File: src/rtl/seq_divider16_pkg.sv
// Shared definitions for the sequential restoring divider.
//   DIV_W   : default operand / result width
//   state_e : controller state encoding (IDLE -> RUN -> DONE -> IDLE)
package seq_divider16_pkg;

  localparam int DIV_W = 16;

  typedef enum logic [1:0] {
    ST_IDLE = 2'd0,
    ST_RUN  = 2'd1,
    ST_DONE = 2'd2
  } state_e;

endpackage

File: src/rtl/seq_divider16_div_sub_step.sv
// One trial-subtraction step of the restoring divider.
// Computes diff = a - b as a + ~b + 1 through a ripple of full-adder cells.
//   a, b      : WIDTH+1-bit unsigned operands
//   diff      : WIDTH+1-bit difference
//   no_borrow : carry out of the top cell; 1 means a >= b
module div_sub_step
  import seq_divider16_pkg::*;
#(
  parameter int WIDTH = DIV_W
) (
  input  logic [WIDTH:0] a,
  input  logic [WIDTH:0] b,
  output logic [WIDTH:0] diff,
  output logic           no_borrow
);

  logic [WIDTH+1:0] carry;
  logic [WIDTH:0]   b_n;

  assign b_n      = ~b;
  assign carry[0] = 1'b1;

  for (genvar i = 0; i <= WIDTH; i++) begin : g_fa
    assign diff[i]    = a[i] ^ b_n[i] ^ carry[i];
    assign carry[i+1] = (a[i] & b_n[i]) | (carry[i] & (a[i] ^ b_n[i]));
  end

  assign no_borrow = carry[WIDTH+1];

endmodule

File: src/rtl/seq_divider16.sv
// Sequential unsigned restoring divider, one quotient bit per clock.
//   clk, rst_n  : rising-edge clock, asynchronous active-low reset
//   start       : request, sampled only while idle
//   dividend    : numerator, captured on the accepting edge
//   divisor     : denominator, captured on the accepting edge
//   busy        : high whenever the controller is not idle
//   done        : one-cycle pulse, results valid while high
//   quotient    : result, held until replaced by the next completed operation
//   remainder   : result, held until replaced by the next completed operation
//   div_by_zero : set with done when divisor was zero, cleared by the next valid start
//
// Handshake: start is accepted on a rising edge only when busy=0. The accepting
// edge captures the operands; later operand changes and any start seen while
// busy=1 are ignored (no queuing). done pulses for exactly one cycle with the
// results valid, then the block returns to idle; a start held high is accepted
// again on the first idle edge.
module seq_divider16
  import seq_divider16_pkg::*;
#(
  parameter int WIDTH = DIV_W
) (
  input  logic             clk,
  input  logic             rst_n,
  input  logic             start,
  input  logic [WIDTH-1:0] dividend,
  input  logic [WIDTH-1:0] divisor,
  output logic             busy,
  output logic             done,
  output logic [WIDTH-1:0] quotient,
  output logic [WIDTH-1:0] remainder,
  output logic             div_by_zero
);

  localparam int CNT_W = $clog2(WIDTH);

  state_e           state_q, state_d;
  logic [WIDTH:0]   r_q, r_d;        // partial remainder
  logic [WIDTH-1:0] q_q, q_d;        // dividend bits shifting out, quotient bits shifting in
  logic [WIDTH-1:0] dvs_q, dvs_d;    // captured divisor
  logic [CNT_W-1:0] cnt_q, cnt_d;    // steps remaining after the current one
  logic [WIDTH-1:0] quot_q, quot_d;
  logic [WIDTH-1:0] rem_q, rem_d;
  logic             busy_q, busy_d;
  logic             done_q, done_d;
  logic             dbz_q, dbz_d;

  logic [WIDTH:0]   rs;
  logic [WIDTH:0]   diff;
  logic             no_borrow;
  logic [WIDTH:0]   r_next;
  logic [WIDTH-1:0] q_next;

  // After every step the partial remainder is below the divisor, so its top
  // bit is always zero and drops out when shifting in the next dividend bit.
  logic unused_r_msb;
  assign unused_r_msb = r_q[WIDTH];

  assign rs = {r_q[WIDTH-1:0], q_q[WIDTH-1]};

  div_sub_step #(.WIDTH(WIDTH)) u_sub_step (
    .a         (rs),
    .b         ({1'b0, dvs_q}),
    .diff      (diff),
    .no_borrow (no_borrow)
  );

  // Restore (keep the shifted value) when the trial subtraction borrowed.
  assign r_next = no_borrow ? diff : rs;
  assign q_next = {q_q[WIDTH-2:0], no_borrow};

  always_comb begin
    state_d = state_q;
    r_d     = r_q;
    q_d     = q_q;
    dvs_d   = dvs_q;
    cnt_d   = cnt_q;
    quot_d  = quot_q;
    rem_d   = rem_q;
    dbz_d   = dbz_q;

    unique case (state_q)
      ST_IDLE: begin
        if (start) begin
          q_d   = dividend;
          dvs_d = divisor;
          r_d   = '0;
          cnt_d = CNT_W'(WIDTH - 1);
          if (divisor == '0) begin
            state_d = ST_DONE;
            quot_d  = '1;
            rem_d   = dividend;
            dbz_d   = 1'b1;
          end else begin
            state_d = ST_RUN;
            dbz_d   = 1'b0;
          end
        end
      end
      ST_RUN: begin
        r_d   = r_next;
        q_d   = q_next;
        cnt_d = cnt_q - 1'b1;
        if (cnt_q == '0) begin
          state_d = ST_DONE;
          quot_d  = q_next;
          rem_d   = r_next[WIDTH-1:0];
        end
      end
      ST_DONE: state_d = ST_IDLE;
      default: state_d = ST_IDLE;
    endcase

    // Status outputs are registered copies of the next state.
    busy_d = (state_d != ST_IDLE);
    done_d = (state_d == ST_DONE);
  end

  always_ff @(posedge clk or negedge rst_n) begin
    if (!rst_n) begin
      state_q <= ST_IDLE;
      r_q     <= '0;
      q_q     <= '0;
      dvs_q   <= '0;
      cnt_q   <= '0;
      quot_q  <= '0;
      rem_q   <= '0;
      busy_q  <= 1'b0;
      done_q  <= 1'b0;
      dbz_q   <= 1'b0;
    end else begin
      state_q <= state_d;
      r_q     <= r_d;
      q_q     <= q_d;
      dvs_q   <= dvs_d;
      cnt_q   <= cnt_d;
      quot_q  <= quot_d;
      rem_q   <= rem_d;
      busy_q  <= busy_d;
      done_q  <= done_d;
      dbz_q   <= dbz_d;
    end
  end

  assign busy        = busy_q;
  assign done        = done_q;
  assign quotient    = quot_q;
  assign remainder   = rem_q;
  assign div_by_zero = dbz_q;

endmodule

File: config.mk
export PLATFORM = ihp-sg13g2
export DESIGN_NAME = seq_divider16
export DESIGN_NICKNAME = d
export VERILOG_FILES = /design/src/rtl/seq_divider16_pkg.sv /design/src/rtl/seq_divider16_div_sub_step.sv /design/src/rtl/seq_divider16.sv
export SDC_FILE = /design/constraint.sdc
export NUM_CORES = 1
export LEC_CHECK = 0
export ABC_CLOCK_PERIOD_IN_PS = 2300
export CAP_MARGIN = 15
export CORE_MARGIN = 20
export CORE_UTILIZATION = 55
export CTS_CLUSTER_SIZE = 4
export DETAILED_ROUTE_END_ITERATION = 8
export DONT_BUFFER_PORTS = 1
export PLACE_DENSITY = 0.74
export RECOVER_POWER = 100
export SETUP_SLACK_MARGIN = 0.02
export SLEW_MARGIN = 20
export SYNTH_ARGS = -nofsm -noshare
export SYNTH_HDL_FRONTEND = slang
export SYNTH_SLANG_ARGS = --single-unit
File: constraint.sdc
create_clock -name clk -period 2.3 [get_ports clk]
set_input_delay 0.115 -clock clk [delete_from_list [all_inputs] [get_ports clk]]
set_output_delay 0.115 -clock clk [all_outputs]
set_load 0.02 [all_outputs]
==> flow_summary.json, run 1 <==
{
  "drc_errors": 0,
  "htreeDepth": 4,
  "timing.fmax_mhz": 469,
  "drt-vias-per-instance": 6.76,
  "skew_ns": 0.00601,
  "drt_iter0_drc": 372,
  "clockBufferDepth": 2,
  "path_class": "flop to flop",
  "multiInputGateArea_um2": 4580,
  "grt_max_degree": 89,
  "hold_path_class": "primary input to flop",
  "endpoint": "remainder[10]$_DFFE_PN0P_",
  "rsz0062_at_grt": "false",
  "gp_congestion": 0.526,
  "critical_path_arrival_ns": 2.32,
  "ys_ff_latch": 88,
  "route.vias.total": 4758,
  "grt_overflow": 0,
  "synth_common_cells": "88 x dfrbpq_1, 69 x o21ai_1, 57 x a21oi_1, 56 x nand2_1, 40 x inv_1",
  "layout_min_cycle_time_ns": 2.13,
  "ys_warn_count": 1,
  "dpl.hpwl_um": 14200,
  "clk_latency_ns": 0.33,
  "crit_path_end_kind": "flop",
  "post_drt_wl_per_cell_um": 26.9,
  "crit-reg2reg-launch": "dvs_q[7]$_DFFE_PN0P_",
  "rows": 34,
  "setup_viol": 0,
  "slew_viol_final": 0,
  "violations": "capacitance limit, fanout limit",
  "die_x_um": 173,
  "drv_fanout": 4,
  "worstPathRequired_ns": 2.49,
  "area_growth_syn_to_layout_pct": 8.36,
  "grt_usage_pct": 8.72,
  "antenna_cells": 0,
  "portBuffers": 0,
  "synth.most_common_cell": "dfrbpq_1",
  "cts_made_buffers": 17,
  "startpoint": "dvs_q[7]$_DFFE_PN0P_",
  "synth_top_area_cell": "dfrbpq_1",
  "well_tap_count": 0,
  "power_mw": 7.66,
  "antenna_found_initial": 0,
  "post-route-period-util_pct": 92.7,
  "core-area_um2": 17000,
  "reg2reg_to": "remainder[10]$_DFFE_PN0P_",
  "cts_root_buf": "buf_4",
  "synth_top_area_share_pct": 44.5,
  "grt_pass1_vias": 4605,
  "syn_area_per_cell_um2": 15.0,
  "die_h_um": 173,
  "ioPinCount": 70,
  "ys.flop_type": "dfrbpq_1",
  "num-nets-final": 733,
  "clock_sinks": 88,
  "drt-total-wl_um": 18900,
  "start_util_pct": 56.9,
  "syn_inst": 647,
  "syn_area_um2": 9680,
  "num-fill-cells": 873,
  "p_per_area_nw_per_um2": 730,
  "r2r_cells": 10,
  "max_slew_margin_pct": 51.7,
  "regArea_um2": 4310,
  "firstDrtPassIters": 4,
  "synthTopCellsByArea": "dfrbpq_1 45%, o21ai_1 6.5%, a21oi_1 5.3%",
  "p_leak_nw": 471,
  "hold_viol": 0,
  "clk_pin_slew_ns": 0.04,
  "layout-drive-gt1-share_pct": 4.12,
  "outcome": "complete, but fails checks",
  "vdd_drop_max_mv": 16.0,
  "grt_first_pass_wirelength_um": 29800,
  "setup_tns_ns": 0,
  "max-cap-violations": 1,
  "start_kind": "flop",
  "r2r_slack_ns": 0.17,
  "critPathMaxFanout": 8,
  "syn-num-nets": 682,
  "dieArea_um2": 29800,
  "ant_nets": 0,
  "ys_seq_area_share_pct": 44.5,
  "cts_tree": "built",
  "synth_cell_types": 34,
  "cts_resized": 0,
  "worst_pin_slew_ns": 1.21
}
## report_power, final
| group | internal [mW] | switching (mW) |
|---|---|---|
| Clock | 0.535 | 0.405 |
| Combinational | 1.24 | 1.76 |
| Sequential | 3.10 | 0.608 |
## how the worst min path moves through the flow
stage	startpoint	endpoint	cells after the start
after global routing	dividend[0]	remainder[0]$_DFFE_PN0P_	3
final	dividend[0]	remainder[0]$_DFFE_PN0P_	3
after global placement	divisor[7]	dvs_q[7]$_DFFE_PN0P_	2
after CTS	rst_n	dvs_q[12]$_DFFE_PN0P_	0
after detailed placement	divisor[7]	dvs_q[7]$_DFFE_PN0P_	2
after floorplan	rst_n	busy$_DFF_PN0_	0
## placed cells by master, fill, tap and decap left out, drive strengths merged, types with 6 or more instances in the layout
master and instances:
a21o 11, a21oi 58, a221oi 10, a22oi 9
and2 29, buf 70, dfrbpq 88, dlygate4sd3 34
inv 48, mux2 13, nand2 57, nand2b 18
nand3 31, nand4 20, nor2 29, nor2b 16
nor3 35, nor4 17, o21ai 69, or4 6
xnor2 14
## sequential cells by signal, indices dropped and copies added (netlist names)
signal       count
state_q          1
dvs_q           16
remainder       16
done             1
cnt_q            4
r_q             16
div_by_zero      1
q_q             16
quotient        16
busy             1
## per-stage QoR
stage | setup WS (ns) | hold WS [ns] | std cells | instance area [um^2] | utilization, %
4_1_cts | 0.216 | -0.0853 | 700 | 10400 | 61.3
3_5_place_dp | 0.228 | 0.215 | 643 | 9480 | 55.7
2_1_floorplan | 0.607 | 0.211 | 647 | 9680 | -
6_report | 0.168 | 0.0177 | 704 | 10500 | 61.6
5_1_grt | 0.0546 | 0.000254 | 704 | 10500 | 61.6
3_3_place_gp | 0.286 | 0.215 | 643 | 9480 | 55.7
## metal layers
| metal | vias up | routed length [um] | track usage, % | share of wire (%) |
|---|---|---|---|---|
| Metal2 | 2155 | 9360 | 21.8 | 49 |
| Metal4 | 2 | 910 | 0.247 | 4.8 |
| Metal5 | - | 2 | 0 | 0.011 |
| Metal1 | 2427 | - | - | - |
| Metal3 | 174 | 8670 | 13.7 | 46 |
## cells by family after synthesis
group / synth area share [%]
DFF: 44.5
xor gates and xnor gates: 2.70
buffers and inverters: 8.12
and+or+nand+nor: 26.3
muxes: 2.44
AOI/OAI and AO/OA: 15.9
## worst max-delay path, cell delays in order, from the launching register on
cell and delay (ns):
dfrbpq_1 0.24, nor2b_1 0.18, a221oi_1 0.12, a22oi_1 0.13
and2_1 0.15, nand4_1 0.22, a221oi_1 0.31, or3_1 0.24
buf_2 0.17, a21oi_1 0.07, nor4_1 0.16
## timing repair
item | CTS | global route
setup buffers | 0 | 0
hold buffers | 32 | 4
endpoints found under the hold margin | 125 | 45
## area by class of cell
cell class	instances	area share, %
timing repair buffer	87	8.98
inverter	40	2.08
multi-input combinational	464	43.7
clock buffer	17	3.74
sequential	88	41.1
clock inverter	8	0.415
No activity file was read; power rests on OpenSTA's default activity.
==> run 2: changes to the inputs <==
CTS_BUF_LIST = sg13g2_buf_2   (was not set)
==> run 2 against run 1 <==
Against the previous run: the run ends with fanout limit unresolved; die area did not move; maximum frequency decreased by 0.42%; cell area decreased by 2.6%; largest cell class unchanged; largest power group unchanged.
==> flow_summary.json, run 2 (synthesized netlist as in run 1, its figures left out) <==
{
  "post-place-ws_ns": 0.228,
  "mostFrequentLayoutCell": "dfrbpq_1",
  "worst_pin_slew_ns": 1.21,
  "start_util_pct": 56.9,
  "hold_viol": 0,
  "post-route-period-util_pct": 93.1,
  "clock_sinks": 88,
  "setup_viol": 0,
  "route.vias.total": 4727,
  "clk_latency_ns": 0.34,
  "path_class": "flop to flop",
  "setup_tns_ns": 0,
  "cts_resized": 0,
  "portBuffers": 0,
  "cts_root_buf": "buf_2",
  "dr.max_layer_used": "Metal5",
  "drv_fanout": 2,
  "cts_tree": "built",
  "rsz0062_at_grt": "false",
  "cts_hold_buf": 32,
  "start_kind": "flop",
  "dpl.hpwl_um": 14200,
  "cp_common_cell": "a221oi_1",
  "drc_errors": 0,
  "antenna_cells": 0,
  "skew_ns": 0.0160,
  "fin_util_pct": 60.0,
  "critPathMaxFanout": 8,
  "drt_iter0_drc": 371,
  "metal4_length_um": 886,
  "metal2Wirelength_um": 9230,
  "cts_setup_buffers": 0,
  "num-nets-final": 730,
  "whs_ns": 0.0450,
  "clockBufferDepth": 2,
  "cts_made_buffers": 17,
  "r2r_slack_ns": 0.16,
  "max_slew_margin_pct": 51.8,
  "drt-vias-per-instance": 6.74,
  "rows": 34,
  "max_stage_delay_ns": 0.31,
  "r2r_cells": 10,
  "die_x_um": 173,
  "critical_path_arrival_ns": 2.34,
  "grt_first_pass_wirelength_um": 29600,
  "p_per_area_nw_per_um2": 704,
  "layout-drive-gt1-share_pct": 4.28,
  "slew_viol_final": 0,
  "grt_pass1_vias": 4621,
  "area_growth_syn_to_layout_pct": 5.51,
  "crit_path_end_kind": "flop",
  "p_leak_nw": 478,
  "clk_pin_slew_ns": 0.08,
  "timing.critical_path.cells": "nor2b_1, a221oi_1, a22oi_1, and2_1, nand4_1, a221oi_1, or3_1, buf_2, a21oi_1, nor4_1",
  "setup_ws_ns": 0.159,
  "drt-total-wl_um": 18700,
  "whs_path_depth": 4,
  "outcome": "complete, but fails checks",
  "die_h_um": 173,
  "wl_metal3_um": 8530,
  "violations": "fanout limit",
  "ant_nets": 0,
  "critPathSlowestCell": "a221oi_1",
  "antenna_found_initial": 0,
  "timing.fmax_mhz": 467,
  "post_drt_wl_per_cell_um": 26.7,
  "max-cap-violations": 0,
  "grt_usage_pct": 8.66,
  "well_tap_count": 0,
  "layout_min_cycle_time_ns": 2.14,
  "worstPathRequired_ns": 2.49,
  "num-fill-cells": 899,
  "hold_path_class": "primary input to flop",
  "core-area_um2": 17000,
  "final_area_um2": 10200,
  "firstDrtPassIters": 4,
  "placed_area_um2": 9480,
  "vdd_drop_max_mv": 7.00,
  "dieArea_um2": 29800,
  "ioPinCount": 70,
  "grt_max_degree": 89,
  "final_cell_mix": "88 x dfrbpq_1, 69 x o21ai_1, 57 x a21oi_1, 56 x nand2_1, 50 x buf_1",
  "htreeDepth": 4,
  "gp_congestion": 0.526,
  "grt_overflow": 0
}
[run 2: routing by layer]
layer | track usage [%] | up-vias
Metal1 | - | 2413
Metal2 | 21.6 | 2137
Metal3 | 13.7 | 172
Metal4 | 0.247 | 5
Metal5 | 0 | -
[run 2: path summary, 6_finish.rpt]
kind	start	end
min reg2reg	cnt_q[2]$_DFFE_PN0P_	cnt_q[2]$_DFFE_PN0P_
max reg2reg	dvs_q[7]$_DFFE_PN0P_	remainder[10]$_DFFE_PN0P_
min	start	state_q[0]$_DFF_PN0_
max	dvs_q[7]$_DFFE_PN0P_	remainder[10]$_DFFE_PN0P_
max in group asynchronous	rst_n	quotient[9]$_DFFE_PN0P_
min in group asynchronous	rst_n	dvs_q[15]$_DFFE_PN0P_
[run 2: report_power, final]
part           internal, mW  switching (mW)
logic                  1.24            1.76
clock network         0.155           0.343
registers              3.08           0.607
[run 2: final cells by class]
type | instances | area (um^2) | area share (%)
clock inverter | 8 | 43.5 | 0.426
timing repair buffer | 84 | 904 | 8.85
multi-input combinational | 464 | 4580 | 44.9
inverter | 40 | 218 | 2.13
sequential | 88 | 4310 | 42.2
clock buffer | 17 | 154 | 1.51
[run 2: worst max-delay path, delay by kind of cell (launching register included)]
kind / cells / cell delay [ns]
buffers and inverters: 1 / 0.17
flip-flops: 1 / 0.26
AND/OR/NAND/NOR: 5 / 0.94
AO/OA/AOI/OAI: 4 / 0.63
[run 2: per-stage QoR]
step                      cells  total power [mW]
after floorplan             647              6.16
after global placement      643              6.53
after detailed placement    643              6.66
after CTS                   700              7.18
after global routing        701              7.69
final                       701              7.19
==> run 3: changes to the inputs <==
--- a/config.mk
+++ b/config.mk
@@ -8,3 +8,2 @@
 export ABC_CLOCK_PERIOD_IN_PS = 2300
-export CAP_MARGIN = 15
 export CORE_MARGIN = 20
@@ -18,2 +17,3 @@
 export SETUP_SLACK_MARGIN = 0.02
+export SKIP_CTS_REPAIR_TIMING = 1
 export SLEW_MARGIN = 20
--- a/constraint.sdc
+++ b/constraint.sdc
@@ -3,2 +3,2 @@
 set_output_delay 0.115 -clock clk [all_outputs]
-set_load 0.02 [all_outputs]
+set_load 0.01 [all_outputs]
==> run 3 against run 2 <==
Against the previous run: maximum frequency is 2.8% higher; combinational power up 1%; sequential share of layout area shrank 0.33 points; clock power about the same; die area did not move; the flow finishes with violations (capacitance limit, fanout limit); largest power group unchanged; worst setup slack improved by 0.059 ns; non-clock buffer count is 8 higher; routed wire length up 2.5%; clock-buffer cell count stayed put; sequential cell count stayed put; sequential power decreased by 2%.
==> flow_summary.json, run 3 (synthesized netlist as in run 1, its figures left out) <==
{
  "clk_pin_slew_ns": 0.07,
  "hold_viol": 0,
  "setup_tns_ns": 0,
  "gp_congestion": 0.523,
  "clock_sinks": 88,
  "drt-vias-per-instance": 6.80,
  "holdPathEnd": "remainder[9]$_DFFE_PN0P_",
  "drt-total-wl_um": 19200,
  "crit_path_end_kind": "flop",
  "skew_ns": 0.0166,
  "dr.max_layer_used": "Metal5",
  "fin_util_pct": 60.5,
  "layout-drive-gt1-share_pct": 3.95,
  "core-area_um2": 17000,
  "setup_viol": 0,
  "rsz0062_at_grt": "false",
  "die_h_um": 173,
  "htreeDepth": 4,
  "placed_area_um2": 9530,
  "start_util_pct": 56.9,
  "metal4_length_um": 1140,
  "post_drt_wl_per_cell_um": 27.0,
  "post-route-period-util_pct": 90.5,
  "r2r_slack_ns": 0.22,
  "hold_path_class": "primary input to flop",
  "num-nets-final": 738,
  "layout_min_cycle_time_ns": 2.08,
  "antenna_found_initial": 0,
  "final_area_um2": 10300,
  "ioPinCount": 70,
  "drc_errors": 0,
  "p_per_area_nw_per_um2": 693,
  "worstPathRequired_ns": 2.51,
  "violations": "capacitance limit, fanout limit",
  "reg2reg_to": "r_q[12]$_DFFE_PN0P_",
  "grt_usage_pct": 8.47,
  "portBuffers": 0,
  "area_growth_syn_to_layout_pct": 6.35,
  "timing.fmax_mhz": 480,
  "path_class": "flop to flop",
  "placed_cells": 647,
  "whs_ns": 0.0122,
  "multiInputGateArea_um2": 4580,
  "wl_metal3_um": 8550,
  "regArea_um2": 4310,
  "grt_pass1_vias": 4438,
  "worst_pin_slew_ns": 1.55,
  "dieArea_um2": 29800,
  "well_tap_count": 0,
  "p_leak_nw": 469,
  "clk_latency_ns": 0.33,
  "r2r_cells": 10,
  "outcome": "complete, but fails checks",
  "grt_overflow": 0,
  "clockBufferDepth": 2,
  "rows": 34,
  "ant_nets": 0,
  "final_cell_mix": "88 x dfrbpq_1, 69 x o21ai_1, 57 x a21oi_1, 57 x buf_1, 56 x nand2_1",
  "cts_tree": "built",
  "cts_made_buffers": 17,
  "die_x_um": 173,
  "cts_root_buf": "buf_2",
  "holdCritStartpoint": "dividend[9]",
  "metal2Wirelength_um": 9450,
  "route.vias.total": 4818,
  "whs_path_depth": 3,
  "drt_iter0_drc": 231,
  "drv_fanout": 3,
  "critPathMaxFanout": 8,
  "slew_viol_final": 0,
  "firstDrtPassIters": 4,
  "mostFrequentLayoutCell": "dfrbpq_1",
  "grt_max_degree": 89,
  "vdd_drop_max_mv": 8.53,
  "max_slew_margin_pct": 38.1,
  "num-fill-cells": 919,
  "dpl.hpwl_um": 14200,
  "critical_path_arrival_ns": 2.29,
  "grt_first_pass_wirelength_um": 28700,
  "antenna_cells": 0,
  "max-cap-violations": 1,
  "start_kind": "flop",
  "crit-reg2reg-launch": "r_q[5]$_DFFE_PN0P_",
  "fin_cells": 709
}
==> run 3: critical path: stages, from the launching register on <==
cell	delay, ns
dfrbpq_1	0.28
inv_1	0.12
a221oi_1	0.26
a21o_1	0.17
nand3_1	0.15
nand4_1	0.13
a221oi_1	0.14
nor3_2	0.29
buf_1	0.20
nand4_1	0.15
nand4_1	0.07
==> run 3: per-layer routing <==
layer / vias up / GRT usage (%)
Metal1: 2432 / -
Metal2: 2198 / 21.6
Metal3: 186 / 13.2
Metal4: 2 / 0
Metal5: - / 0
==> run 3: how the worst max path moves through the flow <==
stage                                end                   from  slack (ns)  cells after the start
2_1_floorplan        r_q[12]$_DFFE_PN0P_  dvs_q[10]$_DFFE_PN0P_        0.61                     12
3_3_place_gp   remainder[10]$_DFFE_PN0P_   dvs_q[7]$_DFFE_PN0P_        0.40                     10
3_5_place_dp         r_q[10]$_DFFE_PN0P_     r_q[5]$_DFFE_PN0P_        0.29                     10
4_1_cts        remainder[13]$_DFFE_PN0P_   dvs_q[7]$_DFFE_PN0P_        0.27                     10
5_1_grt        remainder[13]$_DFFE_PN0P_   dvs_q[7]$_DFFE_PN0P_        0.05                     10
6_report             r_q[12]$_DFFE_PN0P_     r_q[5]$_DFFE_PN0P_        0.22                     10
==> run 3: area by class of cell <==
cell class	count	share of cell area (%)
repair buffers	92	9.57
inverters	40	2.11
clock buffers	17	1.50
multi-input cells	464	44.5
flip-flops and latches	88	41.9
clock inverters	8	0.423
==> run 3: power breakdown <==
| group | total [mW] | internal [mW] | switching (mW) |
|---|---|---|---|
| clock | 0.496 | 0.155 | 0.341 |
| sequential | 3.60 | 3.08 | 0.518 |
| combinational | 3.04 | 1.25 | 1.79 |
==> run 3: through the flow <==
step           setup slack [ns]  power [mW]
3_3_place_gp              0.400        6.49
3_5_place_dp              0.291        6.61
4_1_cts                   0.270        7.10
5_1_grt                  0.0531        7.61
6_report                  0.217        7.13
2_1_floorplan             0.607        6.06
